### src/rtl/instr_fetch_queue.sv
// Instruction fetch stage with a prefetch queue of {pc, instr} pairs feeding decode.
// Define IFQ_PERF_EN to add the perf_issue_cnt / perf_flush_cnt counters.
module instr_fetch_queue #(
    parameter int          PC_W     = 10,
    parameter int          PC_STEP  = 4,
    parameter int unsigned RESET_PC = 0,
    parameter int          DEPTH    = 4
) (
    input  logic            clk,
    input  logic            rst,
    output logic [PC_W-1:0] imem_addr,
    input  logic [31:0]     imem_q,
    output logic            if_valid,
    output logic [31:0]     if_instr,
    output logic [PC_W-1:0] if_pc,
    input  logic            if_ready,
    input  logic            redirect_valid,
    input  logic [PC_W-1:0] redirect_pc
`ifdef IFQ_PERF_EN
    ,
    output logic [31:0]     perf_issue_cnt,
    output logic [15:0]     perf_flush_cnt
`endif
);

    localparam int PTR_W = $clog2(DEPTH);
    localparam int CNT_W = PTR_W + 1;
    localparam logic [CNT_W:0] DEPTH_C = (CNT_W+1)'(DEPTH);

    localparam logic [0:0] ST_WAIT  = 1'b0;
    localparam logic [0:0] ST_FETCH = 1'b1;

    logic [0:0]       state_q, state_d;
    logic [PC_W-1:0]  pc_q, pc_d;
    logic             pend_q, pend_d;
    logic [PC_W-1:0]  pend_pc_q, pend_pc_d;
    logic [PTR_W-1:0] rd_ptr_q, rd_ptr_d;
    logic [PTR_W-1:0] wr_ptr_q, wr_ptr_d;
    logic [CNT_W-1:0] count_q, count_d;
    logic [31:0]      instr_q [DEPTH];
    logic [31:0]      instr_d [DEPTH];
    logic [PC_W-1:0]  entry_pc_q [DEPTH];
    logic [PC_W-1:0]  entry_pc_d [DEPTH];

    logic             in_fetch;
    logic             flush;
    logic             issue;
    logic             capture;
    logic             pop;
    logic [CNT_W:0]   occupancy;

    // The pending read reserves a slot, so a capture can never find the queue full.
    always_comb begin
        in_fetch  = (state_q == ST_FETCH);
        flush     = in_fetch && redirect_valid;
        occupancy = {1'b0, count_q} + {{CNT_W{1'b0}}, pend_q};
        issue     = in_fetch && !redirect_valid && (occupancy < DEPTH_C);
        capture   = pend_q && !redirect_valid;
        pop       = (count_q != '0) && if_ready && !redirect_valid;
    end

    always_comb begin
        state_d    = ST_FETCH;
        pc_d       = pc_q;
        pend_d     = 1'b0;
        pend_pc_d  = pend_pc_q;
        rd_ptr_d   = rd_ptr_q;
        wr_ptr_d   = wr_ptr_q;
        count_d    = count_q;
        instr_d    = instr_q;
        entry_pc_d = entry_pc_q;

        if (flush) begin
            pc_d     = redirect_pc;
            rd_ptr_d = '0;
            wr_ptr_d = '0;
            count_d  = '0;
        end else if (!in_fetch) begin
            if (redirect_valid) begin
                pc_d = redirect_pc;
            end
        end else begin
            pend_d = issue;
            if (issue) begin
                pend_pc_d = pc_q;
                pc_d      = pc_q + PC_W'(PC_STEP);
            end
            if (capture) begin
                instr_d[wr_ptr_q]    = imem_q;
                entry_pc_d[wr_ptr_q] = pend_pc_q;
                wr_ptr_d             = wr_ptr_q + PTR_W'(1);
            end
            if (pop) begin
                rd_ptr_d = rd_ptr_q + PTR_W'(1);
            end
            count_d = count_q + CNT_W'(capture) - CNT_W'(pop);
        end
    end

    always_ff @(posedge clk) begin
        if (rst) begin
            state_q   <= ST_WAIT;
            pc_q      <= PC_W'(RESET_PC);
            pend_q    <= 1'b0;
            pend_pc_q <= '0;
            rd_ptr_q  <= '0;
            wr_ptr_q  <= '0;
            count_q   <= '0;
            for (int i = 0; i < DEPTH; i++) begin
                instr_q[i]    <= '0;
                entry_pc_q[i] <= '0;
            end
        end else begin
            state_q    <= state_d;
            pc_q       <= pc_d;
            pend_q     <= pend_d;
            pend_pc_q  <= pend_pc_d;
            rd_ptr_q   <= rd_ptr_d;
            wr_ptr_q   <= wr_ptr_d;
            count_q    <= count_d;
            instr_q    <= instr_d;
            entry_pc_q <= entry_pc_d;
        end
    end

    assign imem_addr = pc_q;
    assign if_valid  = (count_q != '0);
    assign if_instr  = instr_q[rd_ptr_q];
    assign if_pc     = entry_pc_q[rd_ptr_q];

`ifdef IFQ_PERF_EN
    logic [31:0] perf_issue_q, perf_issue_d;
    logic [15:0] perf_flush_q, perf_flush_d;

    always_comb begin
        perf_issue_d = perf_issue_q + 32'(issue);
        perf_flush_d = perf_flush_q + 16'(flush);
    end

    always_ff @(posedge clk) begin
        if (rst) begin
            perf_issue_q <= '0;
            perf_flush_q <= '0;
        end else begin
            perf_issue_q <= perf_issue_d;
            perf_flush_q <= perf_flush_d;
        end
    end

    assign perf_issue_cnt = perf_issue_q;
    assign perf_flush_cnt = perf_flush_q;
`endif

endmodule

### config.mk
export PLATFORM = asap7
export DESIGN_NAME = instr_fetch_queue
export DESIGN_NICKNAME = d
export VERILOG_FILES = /design/src/rtl/instr_fetch_queue.sv
export SDC_FILE = /design/constraint.sdc
export NUM_CORES = 1
export LEC_CHECK = 0
export BUFFER_PORTS_ARGS = -buffer_cell BUFx2_ASAP7_75t_R
export CORE_MARGIN = 1.5
export CORE_UTILIZATION = 35
export CORNER = TC
export CTS_BUF_LIST = BUFx16f_ASAP7_75t_R
export DETAILED_ROUTE_END_ITERATION = 12
export PLACE_DENSITY = 0.5
export SYNTH_ARGS = -nofsm -noshare
export SYNTH_HDL_FRONTEND = slang
export SYNTH_SLANG_ARGS = --single-unit
### constraint.sdc
# times in ps, capacitances in fF
create_clock -name clk -period 640 [get_ports clk]
set_clock_uncertainty 5 [all_clocks]
set_input_delay 32 -clock clk [delete_from_list [all_inputs] [get_ports clk]]
set_output_delay 32 -clock clk [all_outputs]
set_load 1 [all_outputs]
; Word-level counts from Yosys, hierarchy flattened
; Index checks and enable logic that the tools add are counted.
[totals]
regBits = 197
input_bits = 46
out_inout_bits = 53
elab_cells = 64
[classes]
add_sub_neg = 6
magnitude_cmp = 4
eq_ne = 1
n_mux = 17
bitwise_logic = 4
n_reduce_logical = 17
[ops]
columns = cell, n
row1 = 128-bit bitwise mux, 1
row2 = 32-bit 2-to-1 mux, 3
row3 = 10-bit 2-to-1 mux, 7
row4 = 32-bit binary-select mux with 2-bit select, 1
row5 = 32-bit demux with 2-bit select, 1
row6 = 40-bit bitwise mux, 1
row7 = 10-bit binary-select mux with 2-bit select, 1
row8 = 10-bit demux with 2-bit select, 1
row9 = "10-bit by 3-bit adder with 10-bit output, second input constant", 1
row10 = 1-bit logical AND, 7
row11 = "3-bit greater-or-equal comparator, second input constant", 2
row12 = 2-bit inverter with 3-bit output, 2
row13 = 2-bit AND reduction, 3
row14 = 3-bit AND reduction, 2
row15 = 3-bit nonzero test, 2
row16 = "2-bit by 1-bit adder with 2-bit output, second input constant", 2
row17 = 3-bit by 1-bit adder with 4-bit output, 1
row18 = "4-bit by 3-bit < comparator with 1-bit output, second input constant", 1
row19 = 3-bit by 1-bit adder with 3-bit output, 1
row20 = "3-bit by 1-bit < comparator with 1-bit output, second input constant", 1
row21 = "3-bit by 1-bit != test with 1-bit output, second input constant", 1
row22 = 3-bit OR reduction, 1
row23 = 3-bit by 1-bit subtractor with 3-bit output, 1
row24 = 1-bit inverter, 2
row25 = 3 further kinds, 3

; Depth between registers and ports, before layout
; Gate-level depths: netlist (run 1).
[depth]
depth_word = 6
depth_mapped = 8
mapped_depth_nobuf = 7

; Worst setup path after synthesis (run 1)
; No wires, ideal clock.
[synth_path]
path_type = reg2reg
from = reg count_q[1]
to = reg count_q[2]
setup_ps = 20.3
t_arrival_ps = 295.4
required_time_ps = 614.7
setup_slack_ps = 319.4
path_stages_with_launch = 8
path_buffers = 0
synth_period_minus_slack_ps = 320.6
cell_sequence = DFFHQNx1 > NAND3x1 > AO21x1 > AND4x1 > FAx1 > XOR2x2 > OR3x1 > AND3x1
[synth_between]
elab_chain_len = 4
elab_cells_between_ends = 5
cone_classes = add/sub: 2 / reduce/logical: 3
[synth_lines]
columns = item, line
row1 = start: declaration, 39  ; logic [CNT_W-1:0] count_q, count_d;
row2 = start signal: assignment, 120  ; count_q <= count_d;
row3 = 3-bit nonzero test, -
row4 = named net if_valid, 13  ; output logic if_valid,
row5 = 1-bit logical AND (2 in a row), 59  ; pop = (count_q != '0) && if_ready && !redirect_valid;
row6 = 3-bit by 1-bit subtractor with 3-bit output, 96  ; count_d = count_q + CNT_W'(capture) - CNT_W'(pop);
; The timed path passes the listed nets, and every way through them passes these cells.
; A chain may end at the register's enable or synchronous reset.

; Worst setup path in the final report (run 1)
[layout_path]
from = reg rd_ptr_q[0]
to = out if_instr[0]
[layout_between]
elab_chain_len = 4
[layout_lines]
columns = item, line
row1 = start: declaration, 37  ; logic [PTR_W-1:0] rd_ptr_q, rd_ptr_d;
row2 = start signal: assignment, 118  ; rd_ptr_q <= rd_ptr_d;
row3 = 2-bit inverter with 3-bit output (implied by the code), 128  ; assign if_instr = instr_q[rd_ptr_q];
row4 = 32-bit binary-select mux with 2-bit select, 128
row5 = 32-bit 2-to-1 mux (implied by the code) (2 in a row), 128
row6 = end: declaration, 14  ; output logic [31:0] if_instr,
; Every way passes these cells. The select of a mux whose other input is x is not followed.

==> qor.yml, run 1 <==
p_leak_nw: 153
areaGrowthSynthToFinish_pct: 9.26
worstRegToRegCells: 5
final_area_sq_um: 150
n_antenna_cell: 0
mostFrequentLayoutCells: "224 x OA211x2, 208 x NAND2x1, 196 x DFFHQNx1, 123 x BUFx2, 92 x INVx1"
regArea_sq_um: 57.5
critPathKind: "reg2out"
grt_max_degree: 119
placed_cell_area_sq_um: 141
rsz0062_at_grt: "false"
ys_ff_latch: 197
num_vias: 9599
place_hpwl_um: 1800
hp-class: "in2reg"
rows: 72
clock_latency_ps: 62
worst_ep_required_time_ps: 603
multi_input_area_sq_um: 67.3
die_w_um: 22.8
cap_violations: 0
fillers: 1888
slew_headroom: 0.105
whs_ps: 3.43
critPathCaptureType: "output pin"
cts_buffer_depth: 2
yosys.area.top_type: "DFFHQNx1"
synth_top_cell_area_share: 0.418
num_io_pins: 99
die_area_sq_um: 521
startpoint_type: "flip-flop"
first_iter_violations: 250
rr_startpoint: "in_fetch"
holdPathStages: 2
numPortBuffers: 98
setup_viol: 0
ys_warn_count: 1
final_common_cell: "OA211x2"
grt_pass1_vias: 8641
syn-cell-area_sq_um: 137
vdd_ir_drop_max_uv: 2160
grt_pass1_wl_um: 4640
crit_path_start: "rd_ptr_q[0]"
critPathMaxFanout: 61
arrival_ps: 435
root_buffer: "BUFx16f"
tightest_slew_ps: 287
min_period_ps: 472
powerDensity_mw_per_mm2: 5370
nets: 1149
die_h_um: 22.8
numCtsBuffers: 17
route.detailed.drc: 0
routedWlPerCell_um: 2.39
track_usage: 0.0686
viasPerCell: 7.62
cts_tree: "built"
worstHoldStart: "imem_q[7]"
cts_resized: 0
max_freq_mhz: 2120
syn_inst: 1054
yosys-top-cells-area: "DFFHQNx1 42%, OA211x2 19%, NAND2x1 13%"
drive_above_1_share: 0.405
hold_viol: 0
post_cts.repair.setup_buffers: 0
slew_viol_final: 0
synth_nets: 1101
seq_area_frac_synth: 0.418
worstHoldEndpoint: "instr_q[39]"
postRouteAntennaNets: 0
cts_num_sinks: 197
finalCritPeriodShare: 0.738
rr_endpoint: "instr_q[42]"
r2r_slack_ps: 224
drt_pass1_iterations: 4
coreArea_sq_um: 384
wl_um: 3010
path_clk_slew_ps: 13
grt_overflow: 0
synth_area_per_cell_sq_um: 0.130
htree_levels: 4
place.gp.congestion: 0.528
initial_core_util: 0.358
status: "complete, no violations"
tns_ps: 0
synth_cell_type_count: 35
==> power by group <==
part	switching [W]	internal (W)
registers	0.00000821	0.000374
logic	0.0000267	0.0000241
clock network	0.000153	0.000220
total	0.000188	0.000618
==> worst max path at each step <==
stage / slack (ps) / to
floorplan: 319 / count_q[2]
global placement: 231 / if_pc[9]
detailed placement: 228 / entry_pc_q[0]
CTS: 158 / if_pc[9]
global route: 143 / if_instr[0]
finish: 168 / if_instr[0]
==> state kept, by name, indices dropped and copies added, names as in the netlist <==
name,flops
count_q,3
entry_pc_q,40
imem_addr,10
in_fetch,1
instr_q,128
pend_pc_q,10
pend_q,1
rd_ptr_q,2
wr_ptr_q,2
==> layout make-up <==
type                            count  share of cell area
Tap cell                          144              0.0280
Clock inverter                     12             0.00582
Multi-Input combinational cell    661               0.448
Sequential cell                   197               0.383
Timing Repair Buffer              132              0.0657
Inverter                           93              0.0274
Clock buffer                       20              0.0427
==> metal layers <==
| layer | routed length (um) | vias to the layer above | GRT usage |
|---|---|---|---|
| M1 | - | 3727 | - |
| M2 | 1390 | 5389 | 0.174 |
| M3 | 1350 | 418 | 0.125 |
| M4 | 187 | 65 | 0.0178 |
| M5 | 86 | 0 | 0.0193 |
| M6 | 0 | 0 | 0 |
| M7 | 0 | - | 0 |
==> cells by family (layout without fill, tap and decap cells) <==
kind of cell               count (synthesis)  in the layout  share of synthesized area
buffers and inverters                    196            257                     0.0929
adders and majority gates                  1              1                    0.00148
AOI/OAI and AO/OA                        341            341                      0.278
and+or+nand+nor                          316            316                      0.206
DFF                                      197            197                      0.418
xor gates and xnor gates                   3              3                    0.00350
==> per-stage QoR <==
stage          setup WS (ps)   util  total power, W  cells
2_1_floorplan            319      -        0.000428   1054
4_1_cts                  158  0.391        0.000812   1259
6_report                 168  0.391        0.000806   1259
5_1_grt                  143  0.391        0.000825   1259
3_3_place_gp             231  0.367        0.000442   1202
3_5_place_dp             228  0.367        0.000442   1202
==> Yosys cell counts <==
cell and instances:
AND4x1 5, XNOR2x2 2, NAND3x1 2, BUFx2 77
OR3x1 41, AO31x2 1, BUFx4f 4, BUFx12f 2
OR4x1 6, AND3x1 4, NAND2x1 208, BUFx6f 6
OR5x1 2, FAx1 1, DFFHQNx1 197, AOI211x1 1
BUFx3 14, NOR2x1 3, XOR2x2 1, AO32x1 3
AND2x2 5, NOR2x2 2, INVx1 93, OR2x2 35
AO21x1 56, AO221x1 1, OR2x6 1, AND5x1 1
OA31x2 1, NOR3x1 1, OAI21x1 36, AOI21x1 3
AO22x1 1, OA21x2 14, OA211x2 224
==> what timing repair did <==
| item | in CTS | in global routing |
|---|---|---|
| setup endpoints to repair | 0 | 0 |
| hold buffers | 25 | 0 |
| endpoints found under the hold margin | 58 | 0 |
==> critical path, stage by stage, from the launching register on <==
cell and delay [ps]:
DFFHQNx3 141, INVx2 141, OAI21x1 25, AO21x1 30
BUFx2 22
(Power assumes the default switching activity.)
==> run 2: changes to the inputs <==
- clock period: 640 -> 470 ps (I/O delays scaled with it)
==> run 2 against run 1 <==
  * Register-to-register slack worse by 130 ps
  * Hold slack improved by 3.7 ps
  * Via count grew 0.66%
  * Sequential power up 36%
  * Sequential share of layout area fell by 0.39 points
  * Flip-flop and latch count did not move
  * Total power grew 32%
  * Cell area up 1.0%
  * Worst setup slack got worse by 110 ps
  * Clock-buffer cell count shrank 3
  * Routed wire length grew 2.2%
  * Clock power is 27% higher
  * Critical endpoint is now if_instr[31]
  * Largest cell class unchanged
  * Highest routed layer unchanged
==> qor.yml, run 2 (synthesis gave the netlist of run 1 again) <==
status: "complete, no violations"
drt_pass1_iterations: 4  # unchanged
areaGrowthSynthToFinish_pct: 10.4
grt_use_m4: 0.0206  # +0.00278
worst_ep_required_time_ps: 442  # -161 ps
startpoint_type: "flip-flop"
place.gp.congestion: 0.528  # -0.11%
drive_above_1_share: 0.420  # +0.0144
grt_overflow: 0  # unchanged
largest_reg_flops: 128  # unchanged
m3WireLength_um: 1410  # +4.2%
grt_pass1_wl_um: 4730  # +1.9%
dp_cells: 1209  # +0.58%
first_iter_violations: 232  # -7.2%
grt_use_m3: 0.129  # +0.00414
n_antenna_cell: 0  # unchanged
track_usage: 0.0702  # +0.00163
hp-class: "in2reg"
top_regs: "instr_q x128, entry_pc_q x40"
rows: 72  # unchanged
postRouteAntennaNets: 0  # unchanged
grt_pass1_vias: 8655  # +0.16%
p_leak_nw: 155  # +1.3%
mostFrequentLayoutCells: "224 x OA211x2, 208 x NAND2x1, 196 x DFFHQNx1, 143 x BUFx2, 91 x INVx1"
numCtsBuffers: 17  # unchanged
worstHoldEndpoint: "instr_q[61]"
route.detailed.drc: 0  # unchanged
grtUsagem2: 0.177  # +0.00381
numPortBuffers: 98  # unchanged
stdcell_count: 1285  # +2.1%
min_period_ps: 414
r2r_slack_ps: 98  # -126 ps
worstHoldStart: "imem_q[29]"
vdd_ir_drop_max_uv: 2950  # +36%
worstRegToRegCells: 5  # unchanged
critPathCaptureType: "output pin"
busiest_layer: "M2"
rr_endpoint: "instr_q[36]"
die_area_sq_um: 521  # unchanged
coreArea_sq_um: 384  # unchanged
grt_max_degree: 80  # -33%
slew_viol_final: 0  # unchanged
m2Wirelength_um: 1420  # +2.4%
root_buffer: "BUFx16f"
crit_slowest_cell: "INVx2"
tightest_slew_ps: 210  # -76.9 ps
die_h_um: 22.8  # unchanged
cts_tree: "built"
htree_levels: 4  # unchanged
critPathKind: "reg2out"
holdPathStages: 3  # +1
path_clk_slew_ps: 17  # +4 ps
regMostFlops: "instr_q"
placed_cell_area_sq_um: 142  # +0.60%
hold_viol: 0  # unchanged
max_stage_delay_ps: 118  # -23 ps
clock_latency_ps: 64  # +3 ps
wl_um: 3080  # +2.2%
num_vias: 9662  # +0.66%
tns_ps: 0  # unchanged
die_w_um: 22.8  # unchanged
rr_startpoint: "in_fetch"
final_common_cell: "OA211x2"
powerDensity_mw_per_mm2: 7020  # +31%
cts_num_sinks: 197  # unchanged
wl_m4_um: 181  # -3.2%
cts_buffer_depth: 2  # unchanged
routedWlPerCell_um: 2.40  # +0.16%
p_total_w: 0.00106  # +32%
worst_slack_ps: 55.6  # -112 ps
max_freq_mhz: 2410
viasPerCell: 7.52  # -1.4%
setup_viol: 0  # unchanged
cap_violations: 0  # unchanged
critPathMaxFanout: 34  # -44%
final_area_sq_um: 152  # +1.0%
dpl_worst_slack_ps: 120  # -108 ps
initial_core_util: 0.358  # unchanged
finalCritPeriodShare: 0.882
num_io_pins: 99  # unchanged
nets: 1176  # +2.3%
arrival_ps: 386  # -49 ps
crit_chain: "INVx2 -> OAI21x1 -> AO21x1 -> BUFx2"
place_hpwl_um: 1860  # +3.5%
slew_headroom: 0.345  # +0.240
rsz0062_at_grt: "false"
==> run 2: cell count changes in the layout (fill, tap and decap cells not counted), sizes merged <==
cell  previous run  this run
BUF            152       176
INV            105       107
==> run 2: stage by stage <==
step	hold slack [ps]	util
after global placement	46.3	0.369
final	7.10	0.395
after floorplan	37.6	-
after detailed placement	46.4	0.369
after CTS	3.01	0.395
after global routing	4.77	0.395
==> run 2: routing by layer <==
layer	vias to the layer above	share of wire
M1	3780	-
M6	0	0
M7	-	0
M2	5421	0.46
M4	72	0.059
M5	0	0.022
M3	389	0.46
==> run 2: how the worst max path moves through the flow <==
stage | from | end | slack, ps | depth (start not counted)
final | rd_ptr_q[0] | if_instr[31] | 56 | 4
after detailed placement | in_fetch | instr_q[74] | 120 | 5
after global placement | rd_ptr_q[0] | if_instr[31] | 122 | 4
after CTS | rd_ptr_q[0] | if_instr[31] | 50 | 4
after floorplan | count_q[1] | count_q[2] | 149 | 7
after global routing | rd_ptr_q[0] | if_instr[26] | 38 | 4
==> run 2: worst max-delay path, delay by kind of cell, from the launching register on <==
kind | cells | cell delay (ps)
DFF | 1 | 114
AOI/OAI and AO/OA | 2 | 55
buffers and inverters | 2 | 141
==> run 2: repair_timing <==
action,in CTS,in global routing
setup buffers,0,0
hold buffers,45,0
resized for setup,0,0
endpoints found under the hold margin,105,0
==> run 2: power breakdown <==
group          total [W]  leakage, nW  internal, W  switching, W
Combinational  0.0000733          102    0.0000353     0.0000379
Sequential      0.000520         43.4     0.000509     0.0000107
Clock           0.000472         9.90     0.000259      0.000212
Total            0.00106          155     0.000804      0.000261
==> run 2: layout make-up <==
class	count	area, sq um
Clock buffer	17	5.45
Clock inverter	14	1.09
Fill cell	1905	232
Inverter	93	4.11
Multi-Input combinational cell	661	67.3
Sequential cell	197	57.5
Tap cell	144	4.20
Timing Repair Buffer	159	12.2
==> run 3: changes to the inputs <==
- clock period: 470 -> 535 ps (I/O delays scaled with it)
==> run 3 against run 2 <==
  * Final cell count decreased by 0.54%
  * Sequential share of layout area about the same
  * Clock power decreased by 3%
  * First-iteration DRC count decreased by 9.5%
  * Flip-flop and latch count unchanged
  * Core utilization about the same
  * Via count decreased by 0.61%
  * Register-to-register slack improved by 40 ps
  * Worst setup slack improved by 83 ps
  * Critical path depth increased by 1
==> qor.yml, run 3 (synthesis gave the netlist of run 1 again) <==
cts_tree: "built"
finalCritPeriodShare: 0.741
largest_reg_flops: 128  # unchanged
rsz0062_at_grt: "false"
areaGrowthSynthToFinish_pct: 10.5
drt_pass1_iterations: 4  # unchanged
clock_latency_ps: 63  # about the same
path_clk_slew_ps: 15  # -2 ps
slew_viol_final: 0  # unchanged
n_antenna_cell: 0  # unchanged
status: "complete, no violations"
max_freq_mhz: 2520
critPathMaxFanout: 66  # +94%
place.gp.congestion: 0.520  # -1.4%
critPathCaptureType: "flip-flop"
nets: 1168  # -0.68%
coreArea_sq_um: 384  # unchanged
setup_viol: 0  # unchanged
final_common_cell: "OA211x2"
powerDensity_mw_per_mm2: 6450  # -8.0%
postRouteAntennaNets: 0  # unchanged
htree_levels: 4  # unchanged
m2Wirelength_um: 1400  # -1.6%
cts_num_sinks: 197  # unchanged
place_hpwl_um: 1810  # -2.7%
hold_viol: 0  # unchanged
worst_ep_required_time_ps: 576  # +134 ps
num_vias: 9603  # -0.61%
cap_violations: 0  # unchanged
p_leak_nw: 156  # +0.18%
die_area_sq_um: 521  # unchanged
top_regs: "instr_q x128, entry_pc_q x40"
track_usage: 0.0696  # -0.000606
arrival_ps: 437  # +51 ps
grt_overflow: 0  # unchanged
slew_headroom: 0.242  # -0.103
vdd_ir_drop_max_uv: 3730  # +26%
rows: 72  # unchanged
tightest_slew_ps: 243  # +33.1 ps
dp_cells: 1204  # -0.41%
root_buffer: "BUFx16f"
stdcell_count: 1278  # -0.54%
grt_pass1_vias: 8528  # -1.5%
cp_top_family: "simple AND/OR/NAND/NOR gates"
cts_buffer_depth: 2  # unchanged
viasPerCell: 7.51  # about the same
m3WireLength_um: 1380  # -2.1%
max_stage_delay_ps: 89  # -28 ps
startpoint_type: "flip-flop"
first_iter_violations: 210  # -9.5%
regMostFlops: "instr_q"
numCtsBuffers: 17  # unchanged
worst_slack_ps: 138  # +82.8 ps
wl_m4_um: 180  # -0.55%
critPathKind: "reg2reg"
grt_pass1_wl_um: 4730  # about the same
grt_max_degree: 100  # +25%
cp_num_buf_inv: 1  # -1
crit_chain: "OR4x1 -> BUFx3 -> OR2x6 -> NAND2x1 -> OA211x2"
mostFrequentLayoutCells: "224 x OA211x2, 208 x NAND2x1, 196 x DFFHQNx1, 140 x BUFx2, 94 x INVx1"
min_period_ps: 397
die_w_um: 22.8  # unchanged
routedWlPerCell_um: 2.37  # -1.1%
initial_core_util: 0.358  # unchanged
route.detailed.drc: 0  # unchanged
numPortBuffers: 98  # unchanged
dpl_worst_slack_ps: 154  # +33.8 ps
num_io_pins: 99  # unchanged
crit_slowest_cell: "OR4x1"
die_h_um: 22.8  # unchanged
tns_ps: 0  # unchanged
drive_above_1_share: 0.414  # -0.00623
fillers: 1895  # -0.52%
wl_um: 3030  # -1.7%
hp-class: "in2reg"
run 3: changes by cell type in the layout (fill, tap and decap cells not counted), moves of 2 or more:
cell     delta
INVx1       +3
INVx5       -2
INVx2       -3
BUFx2       -3
BUFx3       -4
BUFx16f     +4
run 3: worst paths after layout:
kind                            slack, ps  cells past startpoint             end            from
worst max-delay path                  138                      5     instr_q[67]        in_fetch
worst max register to register        138                      5     instr_q[67]        in_fetch
worst min-delay path                    5                      3    imem_addr[2]  redirect_pc[2]
worst min register to register         70                      2  entry_pc_q[27]  entry_pc_q[27]
run 3: worst min-delay path, stage by stage:
cell and delay [ps]:
BUFx2 16, OA21x2 22, OA21x2 22
run 3: what timing repair did:
action | in CTS | in global routing
setup buffers | 0 | 0
hold buffers | 42 | 0
hold endpoints to repair | 104 | 0
gates resized for setup | 0 | 0
run 3: power by group:
| part | switching, W | internal (W) |
|---|---|---|
| Clock | 0.000185 | 0.000275 |
| Combinational | 0.0000334 | 0.0000304 |
| Sequential | 0.00000916 | 0.000447 |
| Total | 0.000228 | 0.000752 |
run 3: per-stage QoR:
stage	cell area (sq um)	hold slack [ps]	utilization	total power, W
after global routing	152	3.08	0.395	0.00100
after CTS	152	2.59	0.395	0.000987
after global placement	141	51.6	0.368	0.000529
after detailed placement	141	51.9	0.368	0.000529
final	152	5.40	0.395	0.000980
after floorplan	137	40.9	-	0.000511
run 3: layout make-up:
class / instances / area [sq um] / share of cell area
multi-input cells: 661 / 67.3 / 0.443
flip-flops and latches: 197 / 57.5 / 0.378
repair buffers: 151 / 11.4 / 0.0750
clock buffers: 21 / 6.74 / 0.0443
well taps: 144 / 4.20 / 0.0276
inverters: 93 / 4.11 / 0.0271
clock inverters: 11 / 0.773 / 0.00509
run 3: routing by layer:
metal / GRT usage / part of all wire
M6: 0 / 0
M3: 0.128 / 0.46
M2: 0.177 / 0.46
M4: 0.0195 / 0.059
M5: 0.0160 / 0.023
M7: 0 / 0
